## src/rtl/db_edge_tc_gen_pkg.sv

```systemverilog
// -----------------------------------------------------------------------------
// db_edge_tc_gen_pkg
// Shared deblocking-filter definitions: QP/tc widths, the QP clip bound,
// boundary-strength encodings, slice tc offset limits and a bs normaliser.
// No ports (package).
// -----------------------------------------------------------------------------
package db_edge_tc_gen_pkg;

    localparam int QP_MAX     = 51;   // upper clip bound of the tc table index
    localparam int QP_W       = 6;    // luma QP width (0..51, also table index)
    localparam int TC_W       = 5;    // tc value width (max 24)
    localparam int BS_W       = 2;    // boundary strength width
    localparam int LUT_IN_MAX = 53;   // largest index the tc table can see

    localparam logic [BS_W-1:0] BS_NONE  = 2'd0;
    localparam logic [BS_W-1:0] BS_INTER = 2'd1;
    localparam logic [BS_W-1:0] BS_INTRA = 2'd2;

    // Legal range of the signed slice tc offset (divided by two).
    localparam int TC_OFFSET_DIV2_MIN = -6;
    localparam int TC_OFFSET_DIV2_MAX = 6;

    // bs=3 is not a legal strength; the filter treats it as intra (2).
    function automatic logic [BS_W-1:0] bs_norm(input logic [BS_W-1:0] bs);
        return (bs == 2'd3) ? BS_INTRA : bs;
    endfunction

endpackage

```

## src/rtl/db_edge_tc_gen_lut_tc.sv

```systemverilog
// -----------------------------------------------------------------------------
// db_lut_tc
// Combinational HEVC tc table. The intra flag adds 2 to the index before the
// lookup, which is how the bs=2 adjustment is applied.
// Ports:
//   qp_i       in  QP_W  clipped table index (0..QP_MAX)
//   mb_type_i  in  1     1 for intra-strength edges (+2 on the index)
//   tc_o       out TC_W  tc value
// -----------------------------------------------------------------------------
module db_lut_tc
    import db_edge_tc_gen_pkg::*;
(
    input  logic [QP_W-1:0] qp_i,
    input  logic            mb_type_i,
    output logic [TC_W-1:0] tc_o
);

    logic [QP_W-1:0] idx;

    always_comb begin
        idx  = qp_i + {{(QP_W-2){1'b0}}, mb_type_i, 1'b0};
        tc_o = '0;
        if (idx <= QP_W'(17)) begin
            tc_o = TC_W'(0);
        end else if (idx <= QP_W'(26)) begin
            tc_o = TC_W'(1);
        end else if (idx <= QP_W'(30)) begin
            tc_o = TC_W'(2);
        end else if (idx <= QP_W'(34)) begin
            tc_o = TC_W'(3);
        end else if (idx <= QP_W'(37)) begin
            tc_o = TC_W'(4);
        end else if (idx <= QP_W'(39)) begin
            tc_o = TC_W'(5);
        end else if (idx <= QP_W'(41)) begin
            tc_o = TC_W'(6);
        end else begin
            case (idx)
                6'd42:   tc_o = TC_W'(7);
                6'd43:   tc_o = TC_W'(8);
                6'd44:   tc_o = TC_W'(9);
                6'd45:   tc_o = TC_W'(10);
                6'd46:   tc_o = TC_W'(11);
                6'd47:   tc_o = TC_W'(13);
                6'd48:   tc_o = TC_W'(14);
                6'd49:   tc_o = TC_W'(16);
                6'd50:   tc_o = TC_W'(18);
                6'd51:   tc_o = TC_W'(20);
                6'd52:   tc_o = TC_W'(22);
                6'd53:   tc_o = TC_W'(24);
                default: tc_o = TC_W'(0);   // beyond LUT_IN_MAX
            endcase
        end
    end

endmodule

```

## src/rtl/db_edge_tc_gen.sv

```systemverilog
// -----------------------------------------------------------------------------
// db_edge_tc_gen
// Per-edge tc generation for the deblocking filter. Two-stage valid/ready
// pipeline: S1 averages the P/Q QPs, normalises bs and tags the edge index;
// S2 applies the slice tc offset, clips, looks up tc and holds the result
// until the edge filter accepts it.
// Ports:
//   clk, rst_n          clock, asynchronous active-low reset
//   lcu_start_i         pulse: restart edge numbering for a new LCU
//   tc_offset_div2_i    signed slice tc offset / 2 (sampled in S2)
//   edge_valid_i/edge_ready_o, qp_p_i, qp_q_i, bs_i   input descriptor
//   tc_valid_o/tc_ready_i, tc_o, bs_o, filter_en_o, edge_idx_o   result
//
// Handshake: a transfer happens on a rising edge where valid && ready. The
// producer holds data stable while valid && !ready; edge_ready_o depends only
// on pipeline occupancy and tc_ready_i, never on edge_valid_i.
// -----------------------------------------------------------------------------
module db_edge_tc_gen
    import db_edge_tc_gen_pkg::QP_W, db_edge_tc_gen_pkg::TC_W,
           db_edge_tc_gen_pkg::BS_W, db_edge_tc_gen_pkg::BS_NONE,
           db_edge_tc_gen_pkg::BS_INTRA, db_edge_tc_gen_pkg::bs_norm;
#(
    parameter int EDGE_CNT_W = 8,
    parameter int QP_MAX     = db_edge_tc_gen_pkg::QP_MAX
) (
    input  logic                  clk,
    input  logic                  rst_n,
    input  logic                  lcu_start_i,
    input  logic [3:0]            tc_offset_div2_i,
    input  logic                  edge_valid_i,
    output logic                  edge_ready_o,
    input  logic [QP_W-1:0]       qp_p_i,
    input  logic [QP_W-1:0]       qp_q_i,
    input  logic [BS_W-1:0]       bs_i,
    output logic                  tc_valid_o,
    input  logic                  tc_ready_i,
    output logic [TC_W-1:0]       tc_o,
    output logic [BS_W-1:0]       bs_o,
    output logic                  filter_en_o,
    output logic [EDGE_CNT_W-1:0] edge_idx_o
);

    localparam logic signed [7:0] QP_MAX_S = 8'(QP_MAX);
    localparam logic [QP_W-1:0]   QP_MAX_U = QP_W'(QP_MAX);

    // ---------------------------------------------------------------- state
    logic                  s1_valid_q;
    logic [QP_W-1:0]       s1_qp_avg_q, s1_qp_avg_d;
    logic [BS_W-1:0]       s1_bs_q, s1_bs_d;
    logic [EDGE_CNT_W-1:0] s1_idx_q, s1_idx_d;

    logic                  s2_valid_q;
    logic [TC_W-1:0]       s2_tc_q, s2_tc_d;
    logic [BS_W-1:0]       s2_bs_q;
    logic                  s2_fen_q, s2_fen_d;
    logic [EDGE_CNT_W-1:0] s2_idx_q;

    logic [EDGE_CNT_W-1:0] cnt_q, cnt_d;

    // ---------------------------------------------------------- handshakes
    logic s1_adv, s2_adv, in_hs;

    assign s2_adv       = !s2_valid_q || tc_ready_i;
    assign s1_adv       = !s1_valid_q || s2_adv;
    assign edge_ready_o = s1_adv;
    assign in_hs        = edge_valid_i && s1_adv;

    // ------------------------------------------------------ S1 next state
    logic [QP_W:0] qp_sum;

    always_comb begin
        qp_sum      = {1'b0, qp_p_i} + {1'b0, qp_q_i} + {{QP_W{1'b0}}, 1'b1};
        s1_qp_avg_d = qp_sum[QP_W:1];
        s1_bs_d     = bs_norm(bs_i);
        // A restart coinciding with an accepted edge numbers that edge 0.
        s1_idx_d    = lcu_start_i ? '0 : cnt_q;
        cnt_d       = cnt_q;
        if (in_hs) begin
            cnt_d = s1_idx_d + 1'b1;
        end else if (lcu_start_i) begin
            cnt_d = '0;
        end
    end

    // ------------------------------------------------------ S2 next state
    logic signed [7:0] off_x2;
    logic signed [7:0] qp_idx;
    logic [QP_W-1:0]   qp_clip;
    logic [TC_W-1:0]   lut_tc;

    always_comb begin
        off_x2 = {{3{tc_offset_div2_i[3]}}, tc_offset_div2_i, 1'b0};
        qp_idx = $signed({2'b00, s1_qp_avg_q}) + off_x2;
        if (qp_idx < 8'sd0) begin
            qp_clip = '0;
        end else if (qp_idx > QP_MAX_S) begin
            qp_clip = QP_MAX_U;
        end else begin
            qp_clip = qp_idx[QP_W-1:0];
        end
        s2_fen_d = (s1_bs_q != BS_NONE);
        s2_tc_d  = s2_fen_d ? lut_tc : '0;
    end

    db_lut_tc u_lut_tc (
        .qp_i      (qp_clip),
        .mb_type_i (s1_bs_q == BS_INTRA),
        .tc_o      (lut_tc)
    );

    // ------------------------------------------------------------ registers
    always_ff @(posedge clk or negedge rst_n) begin
        if (!rst_n) begin
            cnt_q <= '0;
        end else begin
            cnt_q <= cnt_d;
        end
    end

    always_ff @(posedge clk or negedge rst_n) begin
        if (!rst_n) begin
            s1_valid_q  <= 1'b0;
            s1_qp_avg_q <= '0;
            s1_bs_q     <= '0;
            s1_idx_q    <= '0;
        end else if (s1_adv) begin
            s1_valid_q <= edge_valid_i;
            if (in_hs) begin
                s1_qp_avg_q <= s1_qp_avg_d;
                s1_bs_q     <= s1_bs_d;
                s1_idx_q    <= s1_idx_d;
            end
        end
    end

    // Output registers only move when the stage advances, so data is held
    // while the downstream filter stalls.
    always_ff @(posedge clk or negedge rst_n) begin
        if (!rst_n) begin
            s2_valid_q <= 1'b0;
            s2_tc_q    <= '0;
            s2_bs_q    <= '0;
            s2_fen_q   <= 1'b0;
            s2_idx_q   <= '0;
        end else if (s2_adv) begin
            s2_valid_q <= s1_valid_q;
            if (s1_valid_q) begin
                s2_tc_q  <= s2_tc_d;
                s2_bs_q  <= s1_bs_q;
                s2_fen_q <= s2_fen_d;
                s2_idx_q <= s1_idx_q;
            end
        end
    end

    assign tc_valid_o  = s2_valid_q;
    assign tc_o        = s2_tc_q;
    assign bs_o        = s2_bs_q;
    assign filter_en_o = s2_fen_q;
    assign edge_idx_o  = s2_idx_q;

endmodule

```

## config.mk

```make
export PLATFORM = ihp-sg13g2
export DESIGN_NAME = db_edge_tc_gen
export DESIGN_NICKNAME = d
export VERILOG_FILES = /design/src/rtl/db_edge_tc_gen_pkg.sv /design/src/rtl/db_edge_tc_gen_lut_tc.sv /design/src/rtl/db_edge_tc_gen.sv
export SDC_FILE = /design/constraint.sdc
export NUM_CORES = 1
export LEC_CHECK = 0
export ABC_AREA = 1
export BUFFER_PORTS_ARGS = -buffer_cell sg13g2_buf_2
export CORE_ASPECT_RATIO = 0.7
export CORE_MARGIN = 22
export CORE_UTILIZATION = 57
export CTS_CLUSTER_SIZE = 6
export DETAILED_ROUTE_END_ITERATION = 12
export PLACE_DENSITY = 0.82
export SLEW_MARGIN = 40
export SYNTH_ARGS = -nofsm -noshare
export SYNTH_HDL_FRONTEND = slang
export SYNTH_SLANG_ARGS = --single-unit
```

## constraint.sdc

```tcl
create_clock -name clk -period 3.01 [get_ports clk]
set_clock_uncertainty 0.15 [all_clocks]
set_input_delay 0.4515 -clock clk [delete_from_list [all_inputs] [get_ports clk]]
set_output_delay 0.4515 -clock clk [all_outputs]
set_load 0.01 [all_outputs]
```

## ihp-sg13g2_excerpts/config.mk

```make
# Some lines of ihp-sg13g2/config.mk
# The design's config.mk overrides what is set with ?=.
export DONT_USE_CELLS += \
sg13g2_lgcp_1 \
sg13g2_sighold \
sg13g2_slgcp_1 \
sg13g2_dfrbp_2
export IO_PLACER_V ?= Metal2
export IO_PLACER_H ?= Metal3
export MIN_ROUTING_LAYER    ?= Metal2
export MAX_ROUTING_LAYER    ?= Metal5
```

## ihp-sg13g2_excerpts/tech.lef

```lef
# Some lines of ihp-sg13g2/lef/sg13g2_tech.lef
LAYER Metal2
  TYPE ROUTING ;
  DIRECTION VERTICAL ;
  PITCH 0.48 ;
  WIDTH 0.20 ;
END Metal2
LAYER Metal3
  TYPE ROUTING ;
  DIRECTION HORIZONTAL ;
  PITCH 0.42 ;
  WIDTH 0.20 ;
END Metal3
LAYER Metal4
  TYPE ROUTING ;
  DIRECTION VERTICAL ;
  PITCH 0.48 ;
  WIDTH 0.20 ;
END Metal4
LAYER Metal5
  TYPE ROUTING ;
  DIRECTION HORIZONTAL ;
  PITCH 0.42 ;
  WIDTH 0.20 ;
END Metal5
# Some lines of ihp-sg13g2/lef/sg13g2_stdcell.lef
SITE CoreSite
  CLASS CORE ;
  SIZE 0.48 BY 3.78 ;
END CoreSite
```

## ihp-sg13g2_excerpts/setRC.tcl

```tcl
# Some lines of ihp-sg13g2/setRC.tcl
# kohm/um and pF/um, for estimates until the routed wires are extracted.
set_layer_rc -layer Metal2 -resistance 2.53519E-03 -capacitance 1.69121E-04
set_layer_rc -layer Metal3 -resistance 1.54329E-03 -capacitance 1.82832E-04
set_layer_rc -layer Metal4 -resistance 6.31424E-04 -capacitance 1.66454E-04
set_layer_rc -layer Metal5 -resistance 6.84051E-04 -capacitance 8.57431E-05
set_wire_rc -signal -resistance 2.07259E-03 -capacitance 1.73072E-04
set_wire_rc -clock -resistance 2.48603E-03 -capacitance 1.44812E-04
```

## ihp-sg13g2_excerpts/cells.lib

```liberty
/* An excerpt, not the whole library; the values are those that the flow read. Cells: for some kinds
   of gate, the type with the most total area after synthesis (run 1). It also covers part of the
   worst setup path after synthesis (run 1). Delay tables are given for some arcs of that path, cut
   to the rows and columns near its slews and loads. Of an arc's conditions, only those that set its
   delay on the path are kept. Further tables are examples, with their first few index points only.
   Other cells, attributes and tables are omitted. */
/* ihp-sg13g2/lib/sg13g2_stdcell_typ_1p20V_25C.lib */
library (sg13g2_stdcell_typ_1p20V_25C) {
  delay_model : table_lookup;
  capacitive_load_unit (1,pf);
  leakage_power_unit : "1pW";
  time_unit : "1ns";
  voltage_unit : "1V";
  nom_temperature : 25;
  nom_voltage : 1.2;
  operating_conditions (sg13g2_stdcell_typ_1p20V_25C) {
    process : 1;
    temperature : 25;
    voltage : 1.2;
  }
  power_lut_template (POWER_7x7ds1) {
    variable_1 : input_transition_time;
    variable_2 : total_output_net_capacitance;
  }
  lu_table_template (TIMING_DELAY_7x7ds1) {
    variable_1 : input_net_transition;
    variable_2 : total_output_net_capacitance;
  }
  power_lut_template (passive_POWER_7x1ds1) {
    variable_1 : input_transition_time;
  }
  cell (sg13g2_dfrbpq_1) {
    area : 48.9888;
    cell_leakage_power : 510.516;
    pin (Q) {
      direction : "output";
      function : "IQ";
      max_capacitance : 0.3;
    }
    pin (CLK) {
      direction : "input";
      capacitance : 0.00276968;
      rise_capacitance : 0.00296935;
      fall_capacitance : 0.00253673;
      internal_power () {
        rise_power (passive_POWER_7x1ds1) {
          index_1 ("0.0186, 0.0966, 0.174");
          values ( \
            "0.0110468, 0.0106605, 0.0106869" \
          );
        }
      }
    }
    pin (D) {
      direction : "input";
      capacitance : 0.00141962;
      rise_capacitance : 0.00140953;
      fall_capacitance : 0.00142972;
    }
    pin (RESET_B) {
      direction : "input";
      capacitance : 0.00508666;
      rise_capacitance : 0.00509659;
      fall_capacitance : 0.00507838;
    }
    ff (IQ,IQN) {
      clear : "RESET_B'";
      clocked_on : "CLK";
      next_state : "D";
    }
  }
  cell (sg13g2_inv_2) {
    area : 7.2576;
    pin (Y) {
      direction : "output";
      function : "!(A)";
      max_capacitance : 0.6;
      timing () {
        related_pin : "A";
        timing_sense : negative_unate;
        timing_type : combinational;
        cell_fall (TIMING_DELAY_7x7ds1) {
          index_1 ("0.0186, 0.0966");
          index_2 ("0.001, 0.0468");
          values ( \
            "0.0173028, 0.0716669", \
            "0.0342181, 0.117249" \
          );
        }
      }
    }
    pin (A) {
      direction : "input";
      capacitance : 0.00567488;
      rise_capacitance : 0.0057764;
      fall_capacitance : 0.00557335;
    }
  }
  cell (sg13g2_nand2_1) {
    area : 7.2576;
    cell_leakage_power : 81.2456;
    pin (Y) {
      direction : "output";
      function : "!(A*B)";
      max_capacitance : 0.3;
      timing () {
        related_pin : "A";
        timing_sense : negative_unate;
        timing_type : combinational;
        cell_fall (TIMING_DELAY_7x7ds1) {
          index_1 ("0.0186, 0.0966, 0.174");
          index_2 ("0.001, 0.0234");
          values ( \
            "0.0301493, 0.124142", \
            "0.0529312, 0.165599", \
            "0.0657727, 0.201198" \
          );
        }
      }
      internal_power () {
        related_pin : "B";
        rise_power (POWER_7x7ds1) {
          index_1 ("0.0186, 0.0966");
          index_2 ("0.001, 0.0234, 0.039");
          values ( \
            "0.00191815, 0.00206323, 0.00203896", \
            "0.00176814, 0.00192937, 0.00193448" \
          );
        }
      }
    }
    pin (A) {
      direction : "input";
      capacitance : 0.00288593;
      rise_capacitance : 0.00292764;
      fall_capacitance : 0.00284422;
    }
    pin (B) {
      direction : "input";
      capacitance : 0.00297812;
      rise_capacitance : 0.00309603;
      fall_capacitance : 0.0028602;
    }
  }
  cell (sg13g2_nand2_2) {
    area : 10.8864;
    pin (Y) {
      direction : "output";
      function : "!(A*B)";
      max_capacitance : 0.6;
      timing () {
        related_pin : "A";
        timing_sense : negative_unate;
        timing_type : combinational;
        cell_rise (TIMING_DELAY_7x7ds1) {
          index_1 ("0.0186, 0.0966, 0.174");
          index_2 ("0.001, 0.0468");
          values ( \
            "0.0204448, 0.0866931", \
            "0.0389719, 0.129352", \
            "0.0479238, 0.162963" \
          );
        }
      }
    }
    pin (A) {
      direction : "input";
      capacitance : 0.00559162;
      rise_capacitance : 0.00568422;
      fall_capacitance : 0.00549903;
    }
    pin (B) {
      direction : "input";
      capacitance : 0.00571313;
      rise_capacitance : 0.00595231;
      fall_capacitance : 0.00547395;
    }
  }
  cell (sg13g2_nand3_1) {
    area : 9.072;
    pin (Y) {
      direction : "output";
      function : "!(A*B*C)";
      max_capacitance : 0.3;
      timing () {
        related_pin : "B";
        timing_sense : negative_unate;
        timing_type : combinational;
        cell_rise (TIMING_DELAY_7x7ds1) {
          index_1 ("0.0186, 0.0966");
          index_2 ("0.001, 0.0234, 0.039");
          values ( \
            "0.0295372, 0.0930953, 0.136422", \
            "0.057047, 0.136423, 0.18092" \
          );
        }
      }
    }
    pin (A) {
      direction : "input";
      capacitance : 0.00287977;
      rise_capacitance : 0.00291574;
      fall_capacitance : 0.0028438;
    }
    pin (B) {
      direction : "input";
      capacitance : 0.00300949;
      rise_capacitance : 0.00311491;
      fall_capacitance : 0.00290407;
    }
    pin (C) {
      direction : "input";
      capacitance : 0.00297917;
      rise_capacitance : 0.00310025;
      fall_capacitance : 0.00285809;
    }
  }
  cell (sg13g2_nor2b_1) {
    area : 9.072;
    pin (Y) {
      direction : "output";
      function : "!(A+!B_N)";
      max_capacitance : 0.3;
      timing () {
        related_pin : "B_N";
        timing_sense : positive_unate;
        timing_type : combinational;
        cell_fall (TIMING_DELAY_7x7ds1) {
          index_1 ("0.0186, 0.0966");
          index_2 ("0.001, 0.0234, 0.039");
          values ( \
            "0.0589287, 0.112919, 0.147915", \
            "0.0923238, 0.147495, 0.182569" \
          );
        }
      }
    }
    pin (A) {
      direction : "input";
      capacitance : 0.00292348;
      rise_capacitance : 0.00299738;
      fall_capacitance : 0.00284958;
    }
    pin (B_N) {
      direction : "input";
      capacitance : 0.00226593;
      rise_capacitance : 0.00229613;
      fall_capacitance : 0.00223574;
    }
  }
  cell (sg13g2_o21ai_1) {
    area : 9.072;
    cell_leakage_power : 126.64;
    pin (Y) {
      direction : "output";
      function : "!((A1+A2)*B1)";
      max_capacitance : 0.3;
      timing () {
        related_pin : "A1";
        timing_sense : negative_unate;
        timing_type : combinational;
        cell_rise (TIMING_DELAY_7x7ds1) {
          index_1 ("0.0186, 0.0966");
          index_2 ("0.001, 0.0234, 0.039");
          values ( \
            "0.0668415, 0.223627, 0.330984", \
            "0.0953483, 0.256032, 0.363672" \
          );
        }
      }
    }
    pin (A1) {
      direction : "input";
      capacitance : 0.00337155;
      rise_capacitance : 0.00346418;
      fall_capacitance : 0.00327892;
    }
    pin (A2) {
      direction : "input";
      capacitance : 0.0033406;
      rise_capacitance : 0.00352754;
      fall_capacitance : 0.00315366;
    }
    pin (B1) {
      direction : "input";
      capacitance : 0.00320963;
      rise_capacitance : 0.00329962;
      fall_capacitance : 0.00311964;
    }
  }
  cell (sg13g2_xnor2_1) {
    area : 14.5152;
    pin (Y) {
      direction : "output";
      function : "!(A^B)";
      max_capacitance : 0.3;
      timing () {
        related_pin : "B";
        timing_sense : positive_unate;
        timing_type : combinational;
        when : "A";
        cell_rise (TIMING_DELAY_7x7ds1) {
          index_1 ("0.0966, 0.174, 0.3294");
          index_2 ("0.001, 0.0234");
          values ( \
            "0.100331, 0.168662", \
            "0.121679, 0.190904", \
            "0.151833, 0.223555" \
          );
        }
      }
    }
    pin (A) {
      direction : "input";
      capacitance : 0.00562179;
      rise_capacitance : 0.00565498;
      fall_capacitance : 0.0055886;
    }
    pin (B) {
      direction : "input";
      capacitance : 0.00508831;
      rise_capacitance : 0.00510961;
      fall_capacitance : 0.00506701;
    }
  }
}
```

# After elaboration in Yosys (flattened, before gate mapping)
# Index checks and enable logic that the tools add are counted.
# W data, S select, Z words.
# word_totals
regBits	42
in_bits	23
output_inout_bits	18
wordCells	60
# classes
addsub	5
magnitude_cmp	9
n_eq_ne	14
n_mux	14
reduce_logical	8
# ops
operator	n
$eq A6 B6 Y1 const B	12
$pmux W5 S12	1
$mux W5	8
$le A6 B6 Y1 const B	4
$le A6 B5 Y1 const B	3
$mux W8	2
$mux W6	2
$add A7 B5 Y8	1
$add A8 B1 Y8 const B	1
$gt A8 B7 Y1 const B	1
$lt A8 B1 Y1 const B	1
$add A6 B6 Y7	1
$add A7 B1 Y7 const B	1
$add A6 B2 Y6	1
$eq A2 B2 Y1 const B	2
$reduce_and A2 Y1	2
$logic_not A1 Y1	2
$logic_or A1 B1 Y1	2
$mux W2	1
$reduce_bool A2 Y1	1
$logic_and A1 B1 Y1	1

# Depth between registers and ports, before layout
# Gate-level depths: netlist (run 1).
# depth
ltp_word	15
depth_mapped	25

# Modules after synthesis
# From an unflattened synthesis (run 1), not the netlist that was laid out.
# unflattened
cells_unflattened	307
area_unflattened_um2	4340.0
# by_module_without_submodules
mod	instances	cells_per_inst	area_each_um2
db_edge_tc_gen	1	223	3641.4
db_lut_tc	1	84	698.5

# Worst setup path after synthesis (run 1)
# No wires, ideal clock.
# synth_path
path_kind	input-to-reg
from	input tc_offset_div2_i[0]
to	register s2_tc_q[1], in the netlist tc_o[1]
arrival_ps	1985
setup_slack_ps	759
cell_stages	21
path_cell_list	nand2_2 -> o21ai_1 -> xnor2_1 -> nand2_1 -> nor2b_1 -> nor2b_2 -> nor2_2 -> inv_2 -> nor2_2 -> nor2b_2 -> nand3_1 -> nand2_2 -> nor2b_2 -> nand2_2 -> nor2b_1 -> nand2_2 -> nand3_1 -> nand2_1 -> nand2_1 -> nand2_1 -> nand2_1
# synth_between
elab_chain_len	15
elab_cells_between_ends	34
# synth_lines
item	line	text
from (decl)	db_edge_tc_gen.sv:29	input logic [3:0] tc_offset_div2_i,
$add A7 B5 Y8 (*)	db_edge_tc_gen.sv:93	qp_idx = $signed({2'b00, s1_qp_avg_q}) + off_x2;
$gt A8 B7 Y1	db_edge_tc_gen.sv:96	end else if (qp_idx > QP_MAX_S) begin
$mux W6	db_edge_tc_gen.sv:96	
$mux W6 (*)	db_edge_tc_gen.sv:94	if (qp_idx < 8'sd0) begin
$add A6 B2 Y6 (*)	db_edge_tc_gen_lut_tc.sv:21	idx = qp_i + {{(QP_W-2){1'b0}}, mb_type_i, 1'b0};
$eq A6 B6 Y1	db_edge_tc_gen_lut_tc.sv:38	case (idx)
$pmux W5 S12	db_edge_tc_gen_lut_tc.sv:38	
$mux W5	db_edge_tc_gen_lut_tc.sv:35	end else if (idx <= QP_W'(41)) begin
$mux W5	db_edge_tc_gen_lut_tc.sv:33	end else if (idx <= QP_W'(39)) begin
$mux W5	db_edge_tc_gen_lut_tc.sv:31	end else if (idx <= QP_W'(37)) begin
$mux W5	db_edge_tc_gen_lut_tc.sv:29	end else if (idx <= QP_W'(34)) begin
$mux W5	db_edge_tc_gen_lut_tc.sv:27	end else if (idx <= QP_W'(30)) begin
$mux W5	db_edge_tc_gen_lut_tc.sv:25	end else if (idx <= QP_W'(26)) begin
$mux W5 (*)	db_edge_tc_gen_lut_tc.sv:23	if (idx <= QP_W'(17)) begin
$mux W5 (*)	db_edge_tc_gen.sv:102	s2_tc_d = s2_fen_d ? lut_tc : '0;
to (signal assigned)	db_edge_tc_gen.sv:148	s2_tc_q <= s2_tc_d;
to (decl)	db_edge_tc_gen.sv:53	logic [TC_W-1:0] s2_tc_q, s2_tc_d;
# Mark *: on every way between the ends. The rest lies on a longest branch, timed or not.
# A chain may end at the register's enable or synchronous reset.

# Final worst setup path (run 1)
# layout_path
from	input tc_offset_div2_i[0]
to	register s2_tc_q[2], in the netlist tc_o[2]
# The elaborated chain is that of the path after synthesis.

# The excerpt's cells in the synthesized netlist (run 1)
# synth_cell_usage
cell	n	total_area_um2
dfrbpq_1	42	2057.5
nand2_1	55	399.2
o21ai_1	28	254.0
nand3_1	22	199.6
xnor2_1	10	145.2
nand2_2	10	108.9
nor2b_1	5	45.4
inv_2	2	14.5
types not in the excerpt (17)	118	1041.4
total	292	4265.6

# Slew, load and delay along the worst setup path after synthesis (run 1)
# No wires, ideal clock.
# synth_path_start
path_kind	input-to-reg
port_arrival_ns	0.4515
# synth_arcs
cell	arc	edge_in_out	in_slew_ns	fanout	load_pF	cell_delay_ns
nand2_2	A to Y	rise to fall	0.0000	2	0.0089	0.0392
o21ai_1	A1 to Y	fall to rise	0.0431	2	0.0108	0.1449
xnor2_1	B to Y	rise to rise	0.1423	2	0.0059	0.1281
nand2_1	A to Y	rise to fall	0.0975	1	0.0022	0.0593
nor2b_1	B_N to Y	fall to fall	0.0407	2	0.0055	0.0792
nor2b_2	B_N to Y	fall to fall	0.0316	1	0.0055	0.0820
nor2_2	B to Y	fall to rise	0.0268	3	0.0117	0.0664
inv_2	A to Y	rise to fall	0.0668	3	0.0115	0.0442
nor2_2	B to Y	fall to rise	0.0317	2	0.0085	0.0582
nor2b_2	B_N to Y	rise to rise	0.0576	4	0.0151	0.1391
nand3_1	A to Y	rise to fall	0.0935	3	0.0113	0.1360
nand2_2	B to Y	fall to rise	0.1239	5	0.0205	0.0925
nor2b_2	A to Y	rise to fall	0.0723	4	0.0140	0.0546
nand2_2	A to Y	fall to rise	0.0407	2	0.0053	0.0325
nor2b_1	B_N to Y	rise to rise	0.0343	2	0.0092	0.1268
nand2_2	A to Y	rise to fall	0.0974	2	0.0058	0.0614
nand3_1	B to Y	fall to rise	0.0440	1	0.0029	0.0444
nand2_1	A to Y	rise to fall	0.0343	1	0.0028	0.0428
nand2_1	A to Y	fall to rise	0.0319	1	0.0029	0.0321
nand2_1	A to Y	rise to fall	0.0294	1	0.0028	0.0412
nand2_1	A to Y	fall to rise	0.0326	1	0.0014	0.0277
# synth_capture
arrival_ns	1.9845
t_required_ns	2.7434
setup_slack_ns	0.7589

==> results of run 1 <==
==> final timing paths <==
| kind | endpoint | slack [ps] | cells after the start |
|---|---|---|---|
| min in group asynchronous | edge_idx_o[3] | 320 | 1 |
| min reg2reg | s1_idx_q[2] | 140 | 2 |
| max reg2reg | tc_o[2] | 680 | 21 |
| max | tc_o[2] | 620 | 22 |
| max in group asynchronous | s1_qp_avg_q[1] | 1870 | 3 |
| min | s1_idx_q[2] | 140 | 2 |
==> per-layer routing <==
| metal | wire (microns) | track usage [%] | vias up |
|---|---|---|---|
| Metal1 | - | - | 1094 |
| Metal2 | 3659 | 14.29 | 882 |
| Metal3 | 3573 | 10.36 | 29 |
| Metal4 | 119 | 0 | 0 |
| Metal5 | 0 | 0 | - |
==> kinds of logic (layout without fill, tap and decap cells) <==
logic type,Yosys count,after routing
compound gates,46,46
buf+inv,37,99
flops,42,42
simple gates,142,142
xor+xnor,19,19
mux,6,6
==> synthesized netlist by cell type (all sizes together) <==
cell type	count	area, sq um
o21ai	28	254.0
nand3b	1	12.70
xnor2	10	145.2
dfrbpq	42	2058
a221oi	1	14.52
a21oi	14	127.0
mux2	6	108.9
a22oi	1	10.85
nand4	1	10.89
nor2	36	272.2
inv	33	183.3
xor2	9	130.6
and2	1	9.072
nand3	22	199.6
nand2b	6	54.43
nand2	65	508.0
nor3	1	9.072
nor2b	9	96.16
a21o	2	25.40
buf	4	36.29
==> flip-flops by register name, indices dropped and copies added, names as in the netlist <==
signal	count
bs_o	2
cnt_q	8
edge_idx_o	8
filter_en_o	1
s1_bs_q	2
s1_idx_q	8
s1_qp_avg_q	6
s1_valid_q	1
tc_o	5
tc_valid_o	1
==> stage by stage <==
step	util, %	hold slack [ps]	cells	total power (W)	instance area, sq um
6_report	68.86	142.8	354	0.001653	4835
5_1_grt	68.86	159.2	354	0.001748	4835
4_1_cts	68.86	145.7	354	0.001657	4835
3_5_place_dp	66.54	134.2	339	0.001423	4672
3_3_place_gp	66.54	127.5	339	0.001403	4672
2_1_floorplan	-	117.6	292	0.001273	4266
==> power breakdown <==
part,internal (W),switching (W)
Combinational,0.000205,0.000323
Clock,0.000116,0.000120
Sequential,0.000861,0.0000285
==> worst register-to-register path, stage delays in order (launching register included) <==
cell	delay (ps)
dfrbpq_1	220
nand2_2	70
o21ai_1	160
nand2_2	90
nand3_1	70
nand3_1	130
nand2_2	70
nor2b_2	40
nor2_2	80
inv_2	50
nor2_2	60
nor2b_2	150
nand3_1	160
nand2b_1	130
nand2_2	80
inv_2	50
nand2_2	80
o21ai_1	60
nand2_1	80
nand3_1	60
nand3_1	90
o21ai_1	60
==> cell type report <==
cell class | instances | area [sq um]
Fill cell | 359 | 2186
Sequential cell | 42 | 2058
Multi-Input combinational cell | 213 | 1989
Timing Repair Buffer | 51 | 442.7
Inverter | 33 | 183.3
Clock buffer | 9 | 130.6
Clock inverter | 6 | 32.66
==> metrics.txt, run 1 <==
initial antenna violation count 0; Synthesis Warnings 1; most frequent cells in the layout nand2_1, dfrbpq_1, buf_2, inv_1, nor2_1; final setup fails 0; Hold Crit Start s1_idx_q[2]; IO buf count 40; Fmax 417.6 MHz; sequence of cells on the critical path buf_2 > nand2_2 > o21ai_1 > nand2_2 > nand3_1 > nand3_1 > nand2_2 > nor2b_2 > nor2_2 > inv_2 > nor2_2 > nor2b_2 > nand3_1 > nand2b_1 > nand2_2 > inv_2 > nand2_2 > o21ai_1 > nand2_1 > nand3_1 > nand3_1 > o21ai_1; CP Capture Type register; largest buffer count on any clock path 2; GR Overflow Total 0; GRT Util Overall 6.056%; largest net degree at the start of global routing 9; Netlist cell types 25; slowest cell on the critical path o21ai_1; Crit Path Class primary input to register; Syn Std Cell Area around 4300 sq um; max-fanout violation count 0; Final WS setup about 620 ps; Req. time, crit path slightly below 3000 ps; vias in the first global route 2065; Worst-Margin Slew 266.2 ps; Data arrival, critical path 2340 ps; CP Launch Type primary input; Area Growth Syn to Fin 13.36%; Largest delay share family, worst path simple AND/OR/NAND/NOR gates; RSZ-0062 raised after global routing false; Wirelength per Cell 20.77 microns; Max VDD drop about 6 mV; Rows 18; dpl hpwl 6046 microns; CTS tree done; initial DRC count 50; status complete, no violations; Net count, final ~370; via count 2005; total routed wirelength approximately 7400 microns; mux cell area share after synthesis 2.552%; layout cell share with drive strength beyond 1 19.21%; CORE AREA 7022 sq um; register area share after synthesis roughly half; crit path launch tc_offset_div2_i[0]; max incr delay on CP 160 ps; TNS Setup 0 ps; routed vias/inst 5.664; Mapped Cells 292; syn avg cell area about 15 sq um; syn nets 315; TritonCTS Buffers 9; reg2reg start s1_qp_avg_q[1]; Crit Path Max Fanout 4; RePlAce Congestion 0.5272; fin crit period between 2000 and 2500 ps; H-tree depth 3; # hold bufs at CTS 0; global-route wire length before repair 12090 microns; commonest non-fill, non-tap cell in the layout nand2_1; # clock sinks 42; number of I/O pins 41; xor/xnor share of the synthesized area 6.465%; Hold Violations, Final 0; Max Cap Viol 0; drt pass-1 iters 4; CTS root buf buf_4; pwr/cell area 341.8 nW/um^2; n_diodes 0; largest family of logic cells by synthesized area simple AND/OR/NAND/NOR gates; cts repair resizes 0; Initial Util between 60 and 70%; post-route ant nets 0; Die H roughly 120 microns; # DRC 0; Final Cycle Share 79.55%; Pins Over Slew Limit 0; Worst-Skew Late Latency approximately 220 ps; Hold Crit Class register to register; clock slew at reported path FFs 40 ps; CP bufs+invs 3; Post-CTS Setup Bufs 0; area share of and/or/nand/nor cells after synthesis between 20% and 30%; Leak 159.7 nW; post-synthesis compound-gate area fraction 10.12%; Slew headroom 89.38%; pre-CTS setup slack 430.3 ps; #FFs+latches synth 42; die width approximately 150 microns; tapcell count 0; Die ar. 17150 sq um
No activity file was read; power rests on OpenSTA's default activity.
==> run 2, diff against run 1 <==
--- a/config.mk
+++ b/config.mk
@@ -9,10 +9,10 @@
 export BUFFER_PORTS_ARGS = -buffer_cell sg13g2_buf_2
 export CORE_ASPECT_RATIO = 0.7
 export CORE_MARGIN = 22
-export CORE_UTILIZATION = 57
+export CORE_UTILIZATION = 51
 export CTS_CLUSTER_SIZE = 6
 export DETAILED_ROUTE_END_ITERATION = 12
-export PLACE_DENSITY = 0.82
+export PLACE_DENSITY = 0.77
 export SLEW_MARGIN = 40
 export SYNTH_ARGS = -nofsm -noshare
 export SYNTH_HDL_FRONTEND = slang
==> constraint.sdc (replaced) <==
create_clock -name clk -period 2.2 [get_ports clk]
set_clock_uncertainty 0.15 [all_clocks]
set_input_delay 0.33 -clock clk [delete_from_list [all_inputs] [get_ports clk]]
set_output_delay 0.33 -clock clk [all_outputs]
set_load 0.01 [all_outputs]
==> run 2 against run 1 <==
Against the previous run:
- count of clock-buffer cells in the layout did not move
- die area rose by 7.7%
- sequential power rose by 37%
- non-clock buffer count rose by 47
- final cell count rose by 13%
- clock power rose by 38%
- worst hold slack got worse by 5.0 ps
- critical endpoint is now tc_o[1]
- largest power group unchanged
==> metrics.txt, run 2 (synthesis results as in run 1) <==
status complete, no violations; CP Capture Type register; number of I/O pins 41; TritonCTS Buffers 9; GR Overflow Total 0; tapcell count 0; Top cell by count, worst path nand2_1; Fmax 468.5 MHz; clock slew at reported path FFs 40 ps; H-tree depth 3; Min Hold Slack 137.8 ps; max incr delay on CP 210 ps; Req. time, crit path between 2000 and 2500 ps; dpl cell area just under 5000 sq um; global-route wire length before repair 12560 microns; drt pass-1 iters 4; Area Growth Syn to Fin 22.63%; Hold Violations, Final 0; initial DRC count 79; die width about 150 microns; Worst-Margin Slew 222.5 ps; routed vias/inst 5.262; Rows 20; most frequent cells in the layout buf_1, nand2_1, buf_2, dfrbpq_1, inv_1; layout cell share with drive strength beyond 1 21.45%; CP Launch Type register; # clock sinks 42; post-route ant nets 0; pwr/cell area 465.4 nW/um^2; Hold Crit Class primary input to register; TNS Setup 0 ps; dpl hpwl about 6200 microns; Crit Path Max Fanout 4; final setup fails 0; CTS root buf buf_4; initial antenna violation count 0; Design Power between 0.002 and 0.0025 W; # hold bufs at CTS 0; CORE AREA 8237 sq um; max-fanout violation count 0; RSZ-0062 raised after global routing true; Max Cap Viol 0; Max VDD drop around 5.4 mV; Net count, final 420; Crit Path Class register to register; fin crit period 2134 ps; # DRC 0; largest net degree at the start of global routing 9; slowest cell on the critical path dfrbpq_2; Slew headroom 91.13%; total routed wirelength 7474 microns; via count about 2100; Initial Util 51.78%; Leak 207.5 nW; largest buffer count on any clock path 2; RePlAce Congestion 0.5412; Die ar. 18480 sq um; CTS tree done; Die H ~120 microns; IO buf count 40; Wirelength per Cell 18.64 microns; FF/Latch Area around 2000 sq um; vias in the first global route 2233; Data arrival, critical path 2090 ps; GRT Util Overall 5.872%; Finished Cell Area 5231 sq um; Fillers ~470; Final Cycle Share a little over nine tenths; Worst-Skew Late Latency 220 ps; CP bufs+invs 1; Pins Over Slew Limit 0; Multi-input gate area 2030 sq um; n_diodes 0; sequence of cells on the critical path nor2_2 > o21ai_1 > nand2_2 > nand2_1 > nand2_1 > nand2_1 > nor2b_1 > nor2b_2 > nor2_2 > inv_2 > nor2_2 > nor2b_2 > nand2_2 > nand2_2 > nand2_2 > nor2b_2 > nand2_2 > nor2b_2 > nand2_2 > nand3_1 > nand2_1 > nand2_1 > nand2_1 > nand2_1; Largest delay share family, worst path simple AND/OR/NAND/NOR gates; commonest non-fill, non-tap cell in the layout buf_1
==> run 2: power by group <==
part | switching, W | internal [W] | total [W]
sequential | 0.0000378 | 0.00118 | 0.00122
combinational | 0.000489 | 0.000403 | 0.000892
clock | 0.000167 | 0.000158 | 0.000325
total | 0.000693 | 0.00174 | 0.00243
==> run 2: final timing paths <==
kind | startpoint | end | slack, ps | cells past startpoint
max in group asynchronous | rst_n | s1_qp_avg_q[0] | 1270 | 3
max reg2reg | s1_qp_avg_q[2] | tc_o[1] | 70 | 24
min in group asynchronous | rst_n | edge_idx_o[6] | 150 | 1
min | bs_i[0] | s1_bs_q[0] | 140 | 3
min reg2reg | s1_idx_q[6] | s1_idx_q[6] | 140 | 2
max | s1_qp_avg_q[2] | tc_o[1] | 70 | 24
==> run 2: what timing repair did <==
action	4_1_cts	5_1_grt
setup buffers	0	9
endpoints found under the setup margin	0	5
resized for setup	0	17
==> run 2: worst min-delay path, stage by stage <==
cell     delay, ps
buf_2           60
nand3_1         40
o21ai_1         40
==> run 2: layer usage <==
layer   vias to the layer above  routed length [microns]  track usage, %
Metal5                        -                        0               0
Metal4                        0                      121               0
Metal3                       23                     3528           9.763
Metal2                      903                     3824           14.34
Metal1                     1184                        -               -
==> run 2: layout make-up <==
class                   instances  share of cell area [%]
multi-input cells             213                   38.81
repair buffers                 98                   15.12
clock buffers                   9                   2.497
inverters                      33                   3.538
flip-flops and latches         42                   39.40
clock inverters                 6                  0.6243
==> run 2: metrics by stage <==
stage / util, % / std cells / setup WS [ps]
floorplan: - / 292 / 70.36
finish: 63.50 / 401 / 65.51
global route: 63.50 / 401 / -133.4
detailed placement: 60.07 / 377 / -134.7
global placement: 60.07 / 377 / -71.11
CTS: 62.05 / 392 / 19.97
